## src/rtl/vco_ctrl_pkg.sv

```systemverilog
// Shared types and default widths for the VCO phase-count decimation controller.
package vco_ctrl_pkg;

    localparam int unsigned DEF_N_BITS   = 5;
    localparam int unsigned DEF_ACC_BITS = 16;
    localparam int unsigned DEF_WIN_BITS = 8;

    typedef enum logic [1:0] {
        StIdle  = 2'd0,
        StPrime = 2'd1,
        StAccum = 2'd2
    } state_e;

endpackage

```

## src/rtl/vco_phase_diff.sv

```systemverilog
// Holds the previous phase sample and produces the unsigned modulo-2^N_BITS phase step.
module vco_phase_diff
    import vco_ctrl_pkg::*;
#(
    parameter int unsigned N_BITS = DEF_N_BITS
) (
    input  logic              clk,
    input  logic              reset,
    input  logic [N_BITS-1:0] sample,
    input  logic              load,
    input  logic              enable,
    output logic [N_BITS-1:0] delta
);

    logic [N_BITS-1:0] prev_q;

    always_ff @(posedge clk or negedge reset) begin
        if (!reset) begin
            prev_q <= '0;
        end else if (load || enable) begin
            prev_q <= sample;
        end
    end

    // Natural N_BITS wrap gives the counter-rollover-safe difference.
    assign delta = sample - prev_q;

endmodule

```

## src/rtl/vco_decim_ctrl.sv

```systemverilog
// Windowed accumulation of VCO phase steps with a valid/ready result port and sticky overrun.
// Define VCO_DECIM_SAT_EN to saturate the accumulator instead of wrapping.
module vco_decim_ctrl
    import vco_ctrl_pkg::*;
#(
    parameter int unsigned N_BITS   = DEF_N_BITS,
    parameter int unsigned ACC_BITS = DEF_ACC_BITS,
    parameter int unsigned WIN_BITS = DEF_WIN_BITS
) (
    input  logic                clk,
    input  logic                reset,
    input  logic [N_BITS-1:0]   sampled_binary,
    input  logic                run,
    input  logic [WIN_BITS-1:0] window_len,
    output logic [ACC_BITS-1:0] out_data,
    output logic                out_valid,
    input  logic                out_ready,
    output logic                busy,
    output logic                overrun,
    input  logic                clear_overrun
);

    state_e              state_q, state_d;
    logic [WIN_BITS-1:0] len_q, len_d;
    logic [WIN_BITS-1:0] cnt_q, cnt_d;
    logic [ACC_BITS-1:0] acc_q, acc_d;
    logic [ACC_BITS-1:0] data_q, data_d;
    logic                valid_q, valid_d;
    logic                ovr_q, ovr_d;

    logic                prime;
    logic                accum_en;
    logic                last;
    logic                drop;
    logic [N_BITS-1:0]   delta;
    logic [ACC_BITS-1:0] sum;

    assign prime    = (state_q == StPrime);
    assign accum_en = (state_q == StAccum);
    // A latched length of 0 wraps to all-ones here, i.e. a 2^WIN_BITS window.
    assign last     = accum_en && (cnt_q == (len_q - WIN_BITS'(1)));
    assign drop     = last && valid_q && !out_ready;

    vco_phase_diff #(
        .N_BITS (N_BITS)
    ) u_phase_diff (
        .clk    (clk),
        .reset  (reset),
        .sample (sampled_binary),
        .load   (prime),
        .enable (accum_en),
        .delta  (delta)
    );

`ifdef VCO_DECIM_SAT_EN
    localparam int unsigned SUM_BITS = ((ACC_BITS > N_BITS) ? ACC_BITS : N_BITS) + 1;
    logic [SUM_BITS-1:0] sum_full;

    assign sum_full = SUM_BITS'(acc_q) + SUM_BITS'(delta);
    assign sum      = (|sum_full[SUM_BITS-1:ACC_BITS]) ? '1 : sum_full[ACC_BITS-1:0];
`else
    assign sum = acc_q + ACC_BITS'(delta);
`endif

    always_comb begin
        state_d = state_q;
        len_d   = len_q;
        cnt_d   = cnt_q;
        acc_d   = acc_q;
        data_d  = data_q;
        valid_d = valid_q;
        ovr_d   = ovr_q;

        case (state_q)
            StIdle: begin
                if (run) begin
                    len_d   = window_len;
                    state_d = StPrime;
                end
            end
            StPrime: begin
                acc_d   = '0;
                cnt_d   = '0;
                state_d = run ? StAccum : StIdle;
            end
            StAccum: begin
                if (last) begin
                    acc_d = '0;
                    cnt_d = '0;
                    len_d = window_len;
                end else begin
                    acc_d = sum;
                    cnt_d = cnt_q + WIN_BITS'(1);
                end
                if (!run) begin
                    state_d = StIdle;
                end
            end
            default: state_d = StIdle;
        endcase

        // A finishing window still delivers its result even if run drops on that cycle.
        if (last && !drop) begin
            data_d  = sum;
            valid_d = 1'b1;
        end else if (!last && valid_q && out_ready) begin
            valid_d = 1'b0;
        end

        if (drop) begin
            ovr_d = 1'b1;
        end else if (clear_overrun) begin
            ovr_d = 1'b0;
        end
    end

    always_ff @(posedge clk or negedge reset) begin
        if (!reset) begin
            state_q <= StIdle;
            len_q   <= '0;
            cnt_q   <= '0;
            acc_q   <= '0;
            data_q  <= '0;
            valid_q <= 1'b0;
            ovr_q   <= 1'b0;
        end else begin
            state_q <= state_d;
            len_q   <= len_d;
            cnt_q   <= cnt_d;
            acc_q   <= acc_d;
            data_q  <= data_d;
            valid_q <= valid_d;
            ovr_q   <= ovr_d;
        end
    end

    assign out_data  = data_q;
    assign out_valid = valid_q;
    assign overrun   = ovr_q;
    assign busy      = (state_q != StIdle);

endmodule

```

## config.mk

```make
export PLATFORM = ihp-sg13g2
export DESIGN_NAME = vco_decim_ctrl
export DESIGN_NICKNAME = d
export VERILOG_FILES = /design/src/rtl/vco_ctrl_pkg.sv /design/src/rtl/vco_phase_diff.sv /design/src/rtl/vco_decim_ctrl.sv
export SDC_FILE = /design/constraint.sdc
export NUM_CORES = 1
export LEC_CHECK = 0
export ABC_AREA = 1
export BUFFER_PORTS_ARGS = -buffer_cell sg13g2_buf_2
export CAP_MARGIN = 20
export CELL_PAD_IN_SITES_DETAIL_PLACEMENT = 1
export CELL_PAD_IN_SITES_GLOBAL_PLACEMENT = 1
export CORE_ASPECT_RATIO = 0.8
export CORE_UTILIZATION = 45
export DETAILED_ROUTE_END_ITERATION = 6
export PLACE_DENSITY = 0.88
export SETUP_SLACK_MARGIN = 0.5
export SYNTH_ARGS = -nofsm -noshare
export SYNTH_HDL_FRONTEND = slang
export SYNTH_SLANG_ARGS = --single-unit
```

## constraint.sdc

```tcl
create_clock -name clk -period 2.5 [get_ports clk]
set_clock_uncertainty 0.15 [all_clocks]
set_input_delay 0.375 -clock clk [delete_from_list [all_inputs] [get_ports clk]]
set_output_delay 0.375 -clock clk [all_outputs]
set_load 0.02 [all_outputs]
```

# ---- Yosys cells after proc, flatten, opt, wreduce, memory -nomap -nowiden
# Cells that the tools add are included.
dict set report classes {
  addsub 4
  eq_ne 6
  mux 15
  reduce_logical 18
}
# operator count
set op_table {}
lappend op_table {{$pmux W16 S2} 1}
lappend op_table {{$pmux W8 S2} 2}
lappend op_table {{$mux W8} 3}
lappend op_table {{$add A16 B5 Y16} 1}
lappend op_table {{$mux W16} 1}
lappend op_table {{$reduce_bool A2 Y1} 5}
lappend op_table {{$add A8 B1 Y8 const B} 1}
lappend op_table {{$eq A8 B8 Y1} 1}
lappend op_table {{$sub A8 B1 Y8 const B} 1}
lappend op_table {{$logic_and A1 B1 Y1} 6}
lappend op_table {{$mux W2} 3}
lappend op_table {{$pmux W2 S3} 1}
lappend op_table {{$sub A5 B5 Y5} 1}
lappend op_table {{$mux W1} 4}
lappend op_table {{$ne A2 B2 Y1 const B} 2}
lappend op_table {{$logic_not A1 Y1} 3}
lappend op_table {{$reduce_and A3 Y1} 1}
lappend op_table {{$eq A2 B1 Y1 const B} 1}
lappend op_table {{$eq A2 B2 Y1 const B} 1}
lappend op_table {{$logic_not A2 Y1} 1}
lappend op_table {{$ne A2 B1 Y1 const B} 1}
lappend op_table {{$reduce_and A2 Y1} 1}
lappend op_table {{$logic_or A1 B1 Y1} 1}
dict set report word_totals {
  reg_bits 57
  input_bits 18
}

# ---- Logic depth before layout (Yosys ltp)
# Gate-level depths: netlist of run 1.
dict set report depth {
  ltp_word 8
  depth_mapped 22
}

# ---- By module
# Synthesis of run 1 repeated with hierarchy kept, for this count alone.
dict set report unflattened {
  hier_cells 320
  hier_area_um2 5239.9
}
# module instances cells_per_inst area_each_um2 seq_area_each_um2
set by_module_without_submodules {}
lappend by_module_without_submodules {vco_decim_ctrl 1 279 4632.1 2547.4}
lappend by_module_without_submodules {vco_phase_diff 1 41 607.8 244.9}

# ---- Worst setup path before layout of run 1
# OpenSTA, ideal clock, no wires.
dict set report synth_path {
  kind {input to register}
  from {input port sampled_binary[1]}
  to {register acc_q[15]}
  setup_time_ns 0.118
  arrival_ns 1.926
  t_required_ns 2.232
  path_slack_ns 0.306
  cell_stages 19
  n_path_buf 0
  cell_sequence {inv_2 -> nand2_1 -> nand2_1 -> nand2_1 -> nand3_1 -> a21oi_2 -> o21ai_1 -> nand2_1 -> nand2_2 -> nand2_2 -> nand2_2 -> nand4_1 -> nor3_2 -> nand3_1 -> nor3_2 -> nand3_1 -> nand2_2 -> nand2_1 -> nand2_1}
}
dict set report synth_via {
  elab_chain_cells 4
}
# item line_no
set synth_rtl {}
lappend synth_rtl {{start, declared} vco_decim_ctrl.sv:12} ;# input logic [N_BITS-1:0] sampled_binary,
lappend synth_rtl {{$sub A5 B5 Y5} vco_phase_diff.sv:26} ;# assign delta = sample - prev_q;
lappend synth_rtl {{$add A16 B5 Y16} vco_decim_ctrl.sv:62} ;# assign sum = acc_q + ACC_BITS'(delta);
lappend synth_rtl {{$mux W16} vco_decim_ctrl.sv:87} ;# if (last) begin
lappend synth_rtl {{$pmux W16 S2} vco_decim_ctrl.sv:74} ;# case (state_q)
lappend synth_rtl {{end signal, assigned} vco_decim_ctrl.sv:122} ;# acc_q <= '0;
lappend synth_rtl {{end signal, assigned} vco_decim_ctrl.sv:130} ;# acc_q <= acc_d;
lappend synth_rtl {{end, declared} vco_decim_ctrl.sv:26} ;# logic [ACC_BITS-1:0] acc_q, acc_d;
# Every way passes these cells.
# A chain may end at the register's enable or synchronous reset.

# ---- Worst setup path after layout of run 1
dict set report layout_path {
  from {register u_phase_diff.prev_q[0]}
  to {register acc_q[2]}
}
dict set report layout_via {
  elab_chain_cells 4
}
# item line_no
set layout_rtl {}
lappend layout_rtl {{start, declared} vco_phase_diff.sv:15} ;# logic [N_BITS-1:0] prev_q;
lappend layout_rtl {{start signal, assigned} vco_phase_diff.sv:21} ;# prev_q <= sample;
lappend layout_rtl {{$sub A5 B5 Y5} vco_phase_diff.sv:26}
lappend layout_rtl {{$add A16 B5 Y16} vco_decim_ctrl.sv:62}
lappend layout_rtl {{$mux W16} vco_decim_ctrl.sv:87}
lappend layout_rtl {{$pmux W16 S2} vco_decim_ctrl.sv:74}
# Every way passes these cells.

==> results of run 1 <==
per-stage QoR:
stage / hold WS, ps / setup WS (ps) / cells
2_1_floorplan: 118 / 314 / 336
3_3_place_gp: 129 / 200 / 385
3_5_place_dp: 133 / 48.1 / 385
4_1_cts: 43.9 / 431 / 438
5_1_grt: 40.6 / 71.4 / 447
6_report: 59.5 / 250 / 447
layer usage:
metal   share of wire (%)  up-vias
Metal5                  0        -
Metal4                1.9        0
Metal2                 58     1142
Metal3                 40       38
Metal1                  -     1340
worst register-to-register path, stage delays in order, from the launching register on:
cell,delay [ps]
dfrbpq_2,200
inv_4,30
nor2_2,70
inv_2,50
a21oi_2,80
xnor2_1,130
nor2_2,60
buf_1,70
buf_2,70
buf_1,70
buf_1,60
buf_1,70
buf_1,60
buf_2,70
buf_2,70
buf_1,70
buf_1,70
buf_1,60
buf_1,60
buf_1,70
buf_1,70
buf_1,70
nor2b_2,70
xnor2_1,130
inv_1,80
o21ai_1,80
sequential cells by signal, indices dropped and copies added, names as in the netlist:
register / count
out_valid: 1
cnt_q: 8
out_data: 16
state_q: 2
acc_q: 16
overrun: 1
u_phase_diff.prev_q: 5
len_q: 8
placed cells by master, fill, tap and decap left out, types with 4 or more instances in the layout:
cell	count
nand2_1	55
nand3_1	11
buf_8	16
o21ai_1	42
nor2_2	6
nand2_2	13
inv_2	5
xnor2_1	25
a21oi_2	4
mux2_1	6
nand2b_1	10
dfrbpq_1	55
nor2_1	24
xor2_1	4
buf_1	47
nand4_1	4
buf_2	46
a21oi_1	14
inv_1	41
logic make-up after synthesis:
family / count (synthesis) / synth area share [%]
buf+inv: 48 / 5.46
flops: 57 / 52.8
simple gates: 135 / 20.8
xor+xnor: 29 / 7.96
compound gates: 61 / 10.8
mux: 6 / 2.06
power by group:
part / switching, W / internal [W]
clock: 0.000272 / 0.000490
combinational: 0.000455 / 0.000348
sequential: 0.0000836 / 0.00148
timing repair:
item	in CTS	in global routing
endpoints found under the setup margin	16	41
resized for setup	8	13
hold endpoints to repair	0	0
gates cloned	0	0
pin swaps	10	17
setup buffers	29	9
area by class of cell:
cell class / instances / area [um^2]
Clock buffer: 17 / 392
Timing Repair Buffer: 95 / 787
Multi-Input combinational cell: 231 / 2260
Sequential cell: 57 / 2800
Fill cell: 797 / 4880
Inverter: 40 / 232
Clock inverter: 7 / 38.1
path summary, 6_finish.rpt:
| path | start | to | slack [ps] | depth (start not counted) |
|---|---|---|---|---|
| worst max-delay path | u_phase_diff.prev_q[0] | acc_q[2] | 250 | 25 |
| worst min-delay path | window_len[5] | len_q[5] | 60 | 3 |
| worst max register to register | u_phase_diff.prev_q[0] | acc_q[2] | 250 | 25 |
| worst min register to register | acc_q[1] | acc_q[1] | 140 | 2 |
| max in group asynchronous | reset | out_data[0] | 1480 | 4 |
| min in group asynchronous | reset | cnt_q[4] | 120 | 1 |
==> run metrics, run 1 <==
status finished with violations; failing checks max-fanout violations; initial antenna violation count 0; detailed placer's ending HPWL 7.40 mm; Metal3 GRT Util 10.8%; Worst Path Arrival about 2300 ps; top cells by area, synth dfrbpq_1 (53%), nand2_1 (8.8%), o21ai_1 (7.2%); DRT Metal2 WL 6.13 mm; 1st-iter DRT viols 152; # DRC 0; Leak between 200 and 300 nW; Final min period 2250 ps; endpoints failing setup 0; WL final 10.6 mm; wire per inst 23.7 um; most frequent cell after synthesis nand2_1; Distinct cells, synth 25; first-pass GRT wire length 16.8 mm; Tcrit/Tclk final around 90%; area leader, netlist dfrbpq_1; Metal4 Use GR 0%; Total Die Area between 0.02 and 0.025 mm^2; Crit-path slowest cell dfrbpq_2; # rows 25; post-route ant nets 0; die width ~160 um; fin area 0.00651 mm^2; #FFs+latches synth 57; CTS Buf Count 17; busiest grt layer Metal2; # Taps 0; count of final hold-check violations 0; Metal4 wire len 200 um; gpl congestion 0.500; Max Cap Violations 0; final core occ 57.1%; min-delay worst type input port to flop; setup TNS 0 ps; Initial Util between 40% and 50%; H-tree levels 4; Final Slew Violations 0; worst vdd ir around 0.0056 V; mapped cell area 0.00529 mm^2; Worst-Margin Slew between 200 and 250 ps; area delta synth->final 23.1%; Tot Pwr approximately 0.0031 W; # diodes 0; worst skew pair latency 330 ps; max-fanout violation count 1; critical path type flop to flop; Synth Instances 336; CP Capture Type flop; Final #Nets 460; RSZ-0062 raised after global routing true; io pins 37; root buffer cell buf_4; max frequency 444 MHz; largest net degree at the start of global routing 17; startpoint class of the critical path flop; wire length on Metal3 4.27 mm; Metal2 usage 19.1%; dpl cell area 0.00572 mm^2; Synth Flop Type dfrbpq_1; Die H 132 um; maximum fanout along the worst path 3; critical path's top delay family buffers and inverters; top cell type's share of synthesized area 52.8%; All-Layer GR Usage 7.27%; yosys warns 1; Buf+Inv Stages, Crit Path 18; maximum clock path buffer count 2; CTS hold repair buffers 0; layout cell share with drive strength beyond 1 22.1%; Critical Path RT 2550 ps; register area share after synthesis a little over half; Slew headroom 91.6%; port buffer count 36; Worst-path clk slew approximately 30 ps; CP max stage delay 200 ps; Syn Nets around 350; CTS tree done; vias in the first global route 2,629; Crit path top cell by count buf_1; via/cell ratio 5.64; clk sinks 57; Core ar. 0.0114 mm^2; grt ovf 0; Synth Area per Inst 15.7 um^2; Power Density 480 mW/mm^2; Commonest cells post-synth nand2_1 (64), dfrbpq_1 (57), o21ai_1 (42); 1st-pass router iterations 4; Via Count 2,520
Power figures use the tool's default switching activity.
==> inputs of run 2 (changes only) <==
--- a/config.mk
+++ b/config.mk
@@ -12,6 +12,7 @@
 export CELL_PAD_IN_SITES_GLOBAL_PLACEMENT = 1
 export CORE_ASPECT_RATIO = 0.8
 export CORE_UTILIZATION = 45
+export CTS_BUF_LIST = sg13g2_buf_8
 export DETAILED_ROUTE_END_ITERATION = 6
 export PLACE_DENSITY = 0.88
 export SETUP_SLACK_MARGIN = 0.5
==> run 2 against run 1 <==
The run still ends with max-fanout violations unresolved. Sequential share of layout area fell by 0.11 points. Clock power rose by 2%. Total power increased by 0.49%. Hold slack better by 80 ps. Critical path depth decreased by 4. Core utilization grew 0.14 points. Clock-buffer cell count did not move. Via count shrank 0.67%. Worst setup slack lost 11 ps. Highest routed layer unchanged.
==> run metrics, run 2 (synthesized netlist as in run 1, its figures left out) <==
gpl congestion 0.500; pre-CTS setup slack between 40 and 50 ps; WL final between 10 and 15 mm; Via Count 2,503; status finished with violations; Metal2 usage 19.3%; clk sinks 57; Initial Util 46.4%; r2r worst-path depth 20; CTS hold repair buffers 0; FF-to-FF setup slack 260 ps; Worst Path Arrival 2220 ps; largest net degree at the start of global routing 17; first-pass GRT wire length 17.2 mm; CP Capture Type flop; max frequency 442 MHz; Metal3 GRT Util 10.9%; wire length on Metal3 4.35 mm; Comb pwr share approximately a quarter; Crit Reg-Reg Startpoint u_phase_diff.prev_q[2]; worst vdd ir 0.00761 V; area delta synth->final 23.4%; Hold Slack between 100 and 150 ps; H-tree levels 4; die width 156 um; initial antenna violation count 0; PnR worst setup slack around 240 ps; port buffer count 36; Max Cap Violations 0; Die H 132 um; cell-internal power 0.00233 W; Core ar. 0.0114 mm^2; 1st-pass router iterations 4; # DRC 0; # Taps 0; root buffer cell buf_8; Switching Power a little over 0.0008 W; Metal4 Use GR 0.153%; Final min period 2260 ps; worst skew pair latency 230 ps; CTS Buf Count 17; grt ovf 0; Tot Pwr 0.00314 W; Tcrit/Tclk final between 90% and 100%; Worst-Margin Slew 214 ps; Crit-path slowest cell o21ai_1; failing checks max-fanout violations; startpoint class of the critical path input port; 1st-iter DRT viols 128; switching share of power 25.7%; Clk pwr share 24.8%; Flop pwr share 49.8%; Total Die Area slightly above 0.02 mm^2; detailed placer's ending HPWL 7.40 mm; maximum fanout along the worst path 4; Power Density slightly below 500 mW/mm^2; Worst-path clk slew 30 ps; Crit path top cell by count nand2_2; Final Slew Violations 0; endpoints failing setup 0; most common cell after layout, fill and taps aside dfrbpq_1; RSZ-0062 raised after global routing true; Critical Path RT 2460 ps; vias in the first global route ~2,700; layout cell share with drive strength beyond 1 23.5%; busiest grt layer Metal2; reg2reg end out_data[15]; # diodes 0; hold endpoint out_data[2]; Leak 290 nW; via/cell ratio ~5.6; CTS tree done; Metal4 wire len 181 um; count of final hold-check violations 0; setup TNS 0 ps; maximum clock path buffer count 2; wire per inst 24.1 um; hold path start out_data[2]; min-delay worst type flop to flop; Final #Nets 459; most frequent cells in the layout dfrbpq_1 (55), nand2_1 (53), buf_2 (49); cell count of the worst hold path 2; CP max stage delay 140 ps; post-route ant nets 0; Slew headroom 91.5%; DRT Metal2 WL 6.23 mm; max-fanout violation count 1; Fill cells 794; critical-path cell list buf_2, xnor2_1, buf_1, xnor2_1, nor2_2, buf_1, o21ai_1, nand2_1, nand2_2, nand2_2, nand2_2, nand4_1, nor3_2, nand3_1, buf_4, nor2_2, nand3_1, nand2_2, nand2_2, nand2_1, nand2_1; io pins 37; # rows 25; critical path type input port to flop; All-Layer GR Usage 7.36%
run 2: cell types whose count changed in the layout (fill, tap and decap cells not counted):
| cell | delta |
|---|---|
| buf_1 | -4 |
| buf_2 | +3 |
| buf_4 | -1 |
| buf_8 | +1 |
| inv_1 | -1 |
| inv_2 | +1 |
| nand2_1 | -2 |
| nand2_2 | +2 |
run 2: worst max path at each step:
stage / from / end / slack (ps) / cells after the start
global placement: sampled_binary[1] / acc_q[15] / 200 / 20
floorplan: sampled_binary[0] / acc_q[15] / 310 / 18
finish: sampled_binary[2] / out_data[15] / 240 / 21
global route: u_phase_diff.prev_q[2] / out_data[15] / 110 / 19
detailed placement: sampled_binary[1] / acc_q[15] / 50 / 21
CTS: u_phase_diff.prev_q[0] / acc_q[15] / 420 / 21
run 2: cell type report:
cell class | count | area, um^2 | area share [%]
Sequential cell | 57 | 2800 | 42.9
Multi-Input combinational cell | 231 | 2270 | 34.8
Timing Repair Buffer | 94 | 786 | 12.0
Clock buffer | 17 | 401 | 6.15
Inverter | 40 | 234 | 3.59
Clock inverter | 7 | 38.1 | 0.584
run 2: timing repair:
action / CTS / global route
pin swaps: 12 / 21
setup buffers: 30 / 7
hold endpoints to repair: 0 / 0
endpoints found under the setup margin: 16 / 41
gates resized for setup: 9 / 18
run 2: metal layers:
layer	share of wire, %	vias to the layer above
Metal5	0	-
Metal2	58	1133
Metal3	40	29
Metal1	-	1341
Metal4	1.7	0
run 2: per-stage QoR:
step	area, um^2	cells	utilization [%]
after floorplan	5290	336	-
after global placement	5720	385	50.2
after detailed placement	5720	385	50.2
after CTS	6410	439	56.3
after global routing	6520	446	57.3
final	6520	446	57.3
run 2: power by group through the flow:
stage | Combinational, W | Clock, W | Sequential [W]
after floorplan | 0.000411 | 0 | 0.00159
after global routing | 0.000892 | 0.000830 | 0.00158
after CTS | 0.000737 | 0.000783 | 0.00156
after detailed placement | 0.000634 | 0 | 0.00157
after global placement | 0.000607 | 0 | 0.00156
final | 0.000799 | 0.000777 | 0.00156
run 2: worst max-delay path, delay by kind of cell:
family / cells / cell delay, ps
AOI/OAI and AO/OA: 1 / 140
xor gates and xnor gates: 2 / 230
buffers and inverters: 4 / 370
and+or+nand+nor: 14 / 1080
==> inputs of run 3 (changes only) <==
--- a/config.mk
+++ b/config.mk
@@ -15,7 +15,7 @@
 export CTS_BUF_LIST = sg13g2_buf_8
 export DETAILED_ROUTE_END_ITERATION = 6
 export PLACE_DENSITY = 0.88
-export SETUP_SLACK_MARGIN = 0.5
+export SETUP_SLACK_MARGIN = 0.4
 export SYNTH_ARGS = -nofsm -noshare
 export SYNTH_HDL_FRONTEND = slang
 export SYNTH_SLANG_ARGS = --single-unit
==> run 3 against run 2 <==
The run still ends with max-fanout violations unresolved. Core utilization grew 0.37 points. Global-route usage hardly changed. Sequential share of layout area shrank 0.27 points. Die area unchanged. Via count grew 4.1%. Final area up 0.64%. Clock-buffer cell count stayed put. Non-clock buffer count fell by 3. Largest power group unchanged.
==> run metrics, run 3 (synthesized netlist as in run 1, its figures left out) <==
status finished with violations; failing checks max-fanout violations; most frequent cells in the layout nand2_1 (56), dfrbpq_1 (55), o21ai_1 (42), buf_2 (42), buf_1 (42); Worst Path Arrival 2310 ps; io pins 37; first-pass GRT wire length 17.3 mm; endpoints failing setup 0; vias in the first global route 2,718; CTS tree done; worst setup path startpoint u_phase_diff.prev_q[1]; startpoint class of the critical path flop; Leak 294 nW; 1st-iter DRT viols 122; Flop pwr share about half; r2r worst-path depth 23; critical path type flop to flop; count of final hold-check violations 0; port buffer count 36; Max Cap Violations 0; min-delay worst type flop to flop; Metal4 wire len 463 um; Fill cells between 700 and 800; wire length on Metal3 4.50 mm; Final #Nets ~460; maximum fanout along the worst path 4; Clk pwr share between 20% and 30%; switching share of power 26.4%; area delta synth->final 24.2%; Tcrit/Tclk final 94.7%; Final min period 2370 ps; worst skew pair latency 220 ps; RSZ-0062 raised after global routing true; 1st-pass router iterations 4; WL final roughly 11 mm; Worst-Margin Slew 375 ps; # diodes 0; reg2reg end acc_q[3]; Initial Util 46.4%; clk sinks 57; grt ovf 0; H-tree levels 4; Slew headroom between 80% and 90%; largest net degree at the start of global routing 17; initial antenna violation count 0; wire per inst 25.5 um; max-fanout violation count 1; dpl cell area 0.00571 mm^2; # rows 25; layout cell share with drive strength beyond 1 22.6%; gpl congestion 0.501; most common cell after layout, fill and taps aside nand2_1; CTS Buf Count 17; detailed placer's ending HPWL 7.35 mm; Comb pwr share around a quarter; Crit Reg-Reg Startpoint u_phase_diff.prev_q[1]; CTS hold repair buffers 0; Final Slew Violations 0; cell-internal power 0.00232 W; Hold Slack 138 ps; setup TNS 0 ps; CP Capture Type flop; Via Count 2,605; root buffer cell buf_8; Total Die Area 0.0206 mm^2; post-route ant nets 0; DRT Metal2 WL 6.31 mm; maximum clock path buffer count 2; die width 156 um; max frequency 422 MHz; # DRC 0; FF-to-FF setup slack 130 ps; CP endpoint acc_q[3]; via/cell ratio 5.88; # Taps 0; worst vdd ir 0.00899 V; All-Layer GR Usage 7.38%; Worst-path clk slew 30 ps; Core ar. 0.0114 mm^2; Die H 132 um; Power Density 481 mW/mm^2; Critical Path RT 2440 ps; fin area approximately 0.0066 mm^2; Switching Power around 0.00083 W
## run 3: cell count changes in the layout (fill, tap and decap cells not counted), moves of 3 or more
cell     change
buf_8        +5
nand2_2      -3
buf_2        -7
nand2_1      +3
## run 3: power by group through the flow
stage                     Clock, W  Combinational [W]  Sequential (W)
final                     0.000785           0.000807         0.00156
after global routing      0.000841           0.000895         0.00158
after CTS                 0.000787           0.000719         0.00156
after detailed placement         0           0.000640         0.00157
after global placement           0           0.000605         0.00156
after floorplan                  0           0.000411         0.00159
## run 3: repair_timing
action | 4_1_cts | 5_1_grt
setup buffers | 22 | 13
gates resized for setup | 8 | 20
setup endpoints to repair | 11 | 37
pin swaps | 9 | 14
## run 3: worst min-delay path by stage
| stage | start | to | cells past startpoint |
|---|---|---|---|
| 3_3_place_gp | overrun | overrun | 2 |
| 5_1_grt | run | state_q[1] | 3 |
| 6_report | out_data[4] | out_data[4] | 2 |
| 4_1_cts | acc_q[9] | acc_q[9] | 2 |
| 2_1_floorplan | acc_q[12] | acc_q[12] | 2 |
| 3_5_place_dp | overrun | overrun | 2 |
## run 3: cell type report
type                    count  area [um^2]  area share (%)
clock buffers              17          401            6.11
clock inverters             7         38.1           0.580
inverters                  40          232            3.54
multi-input cells         231         2260            34.5
flip-flops and latches     57         2800            42.6
repair buffers             91          833            12.7
## run 3: layer usage
metal | up-vias | part of all wire (%) | global-route usage, %
Metal2 | 1211 | 56 | 18.8
Metal5 | - | 0 | 0
Metal3 | 61 | 40 | 11.3
Metal1 | 1333 | - | -
Metal4 | 0 | 4.1 | 0.263
## run 3: through the flow
stage	util, %	instances	total power [W]	setup WS, ps
after floorplan	-	336	0.00200	314
after global placement	50.2	384	0.00217	211
after detailed placement	50.2	384	0.00221	61.5
after CTS	55.8	430	0.00307	400
after global routing	57.7	443	0.00332	-53.6
final	57.7	443	0.00316	131
## run 3: critical path: stages, from the launching register on
cell and delay (ps):
dfrbpq_2 210, inv_2 40, nand2_1 60, inv_1 50, a21oi_2 70, xnor2_1 140, nand2_1 130, o21ai_1 100
buf_1 110, buf_1 70, buf_2 70, buf_1 60, buf_2 70, buf_1 70, buf_1 70, buf_1 70
buf_1 70, buf_1 70, buf_1 70, buf_1 70, buf_2 90, buf_8 70, xor2_1 150, o21ai_1 110
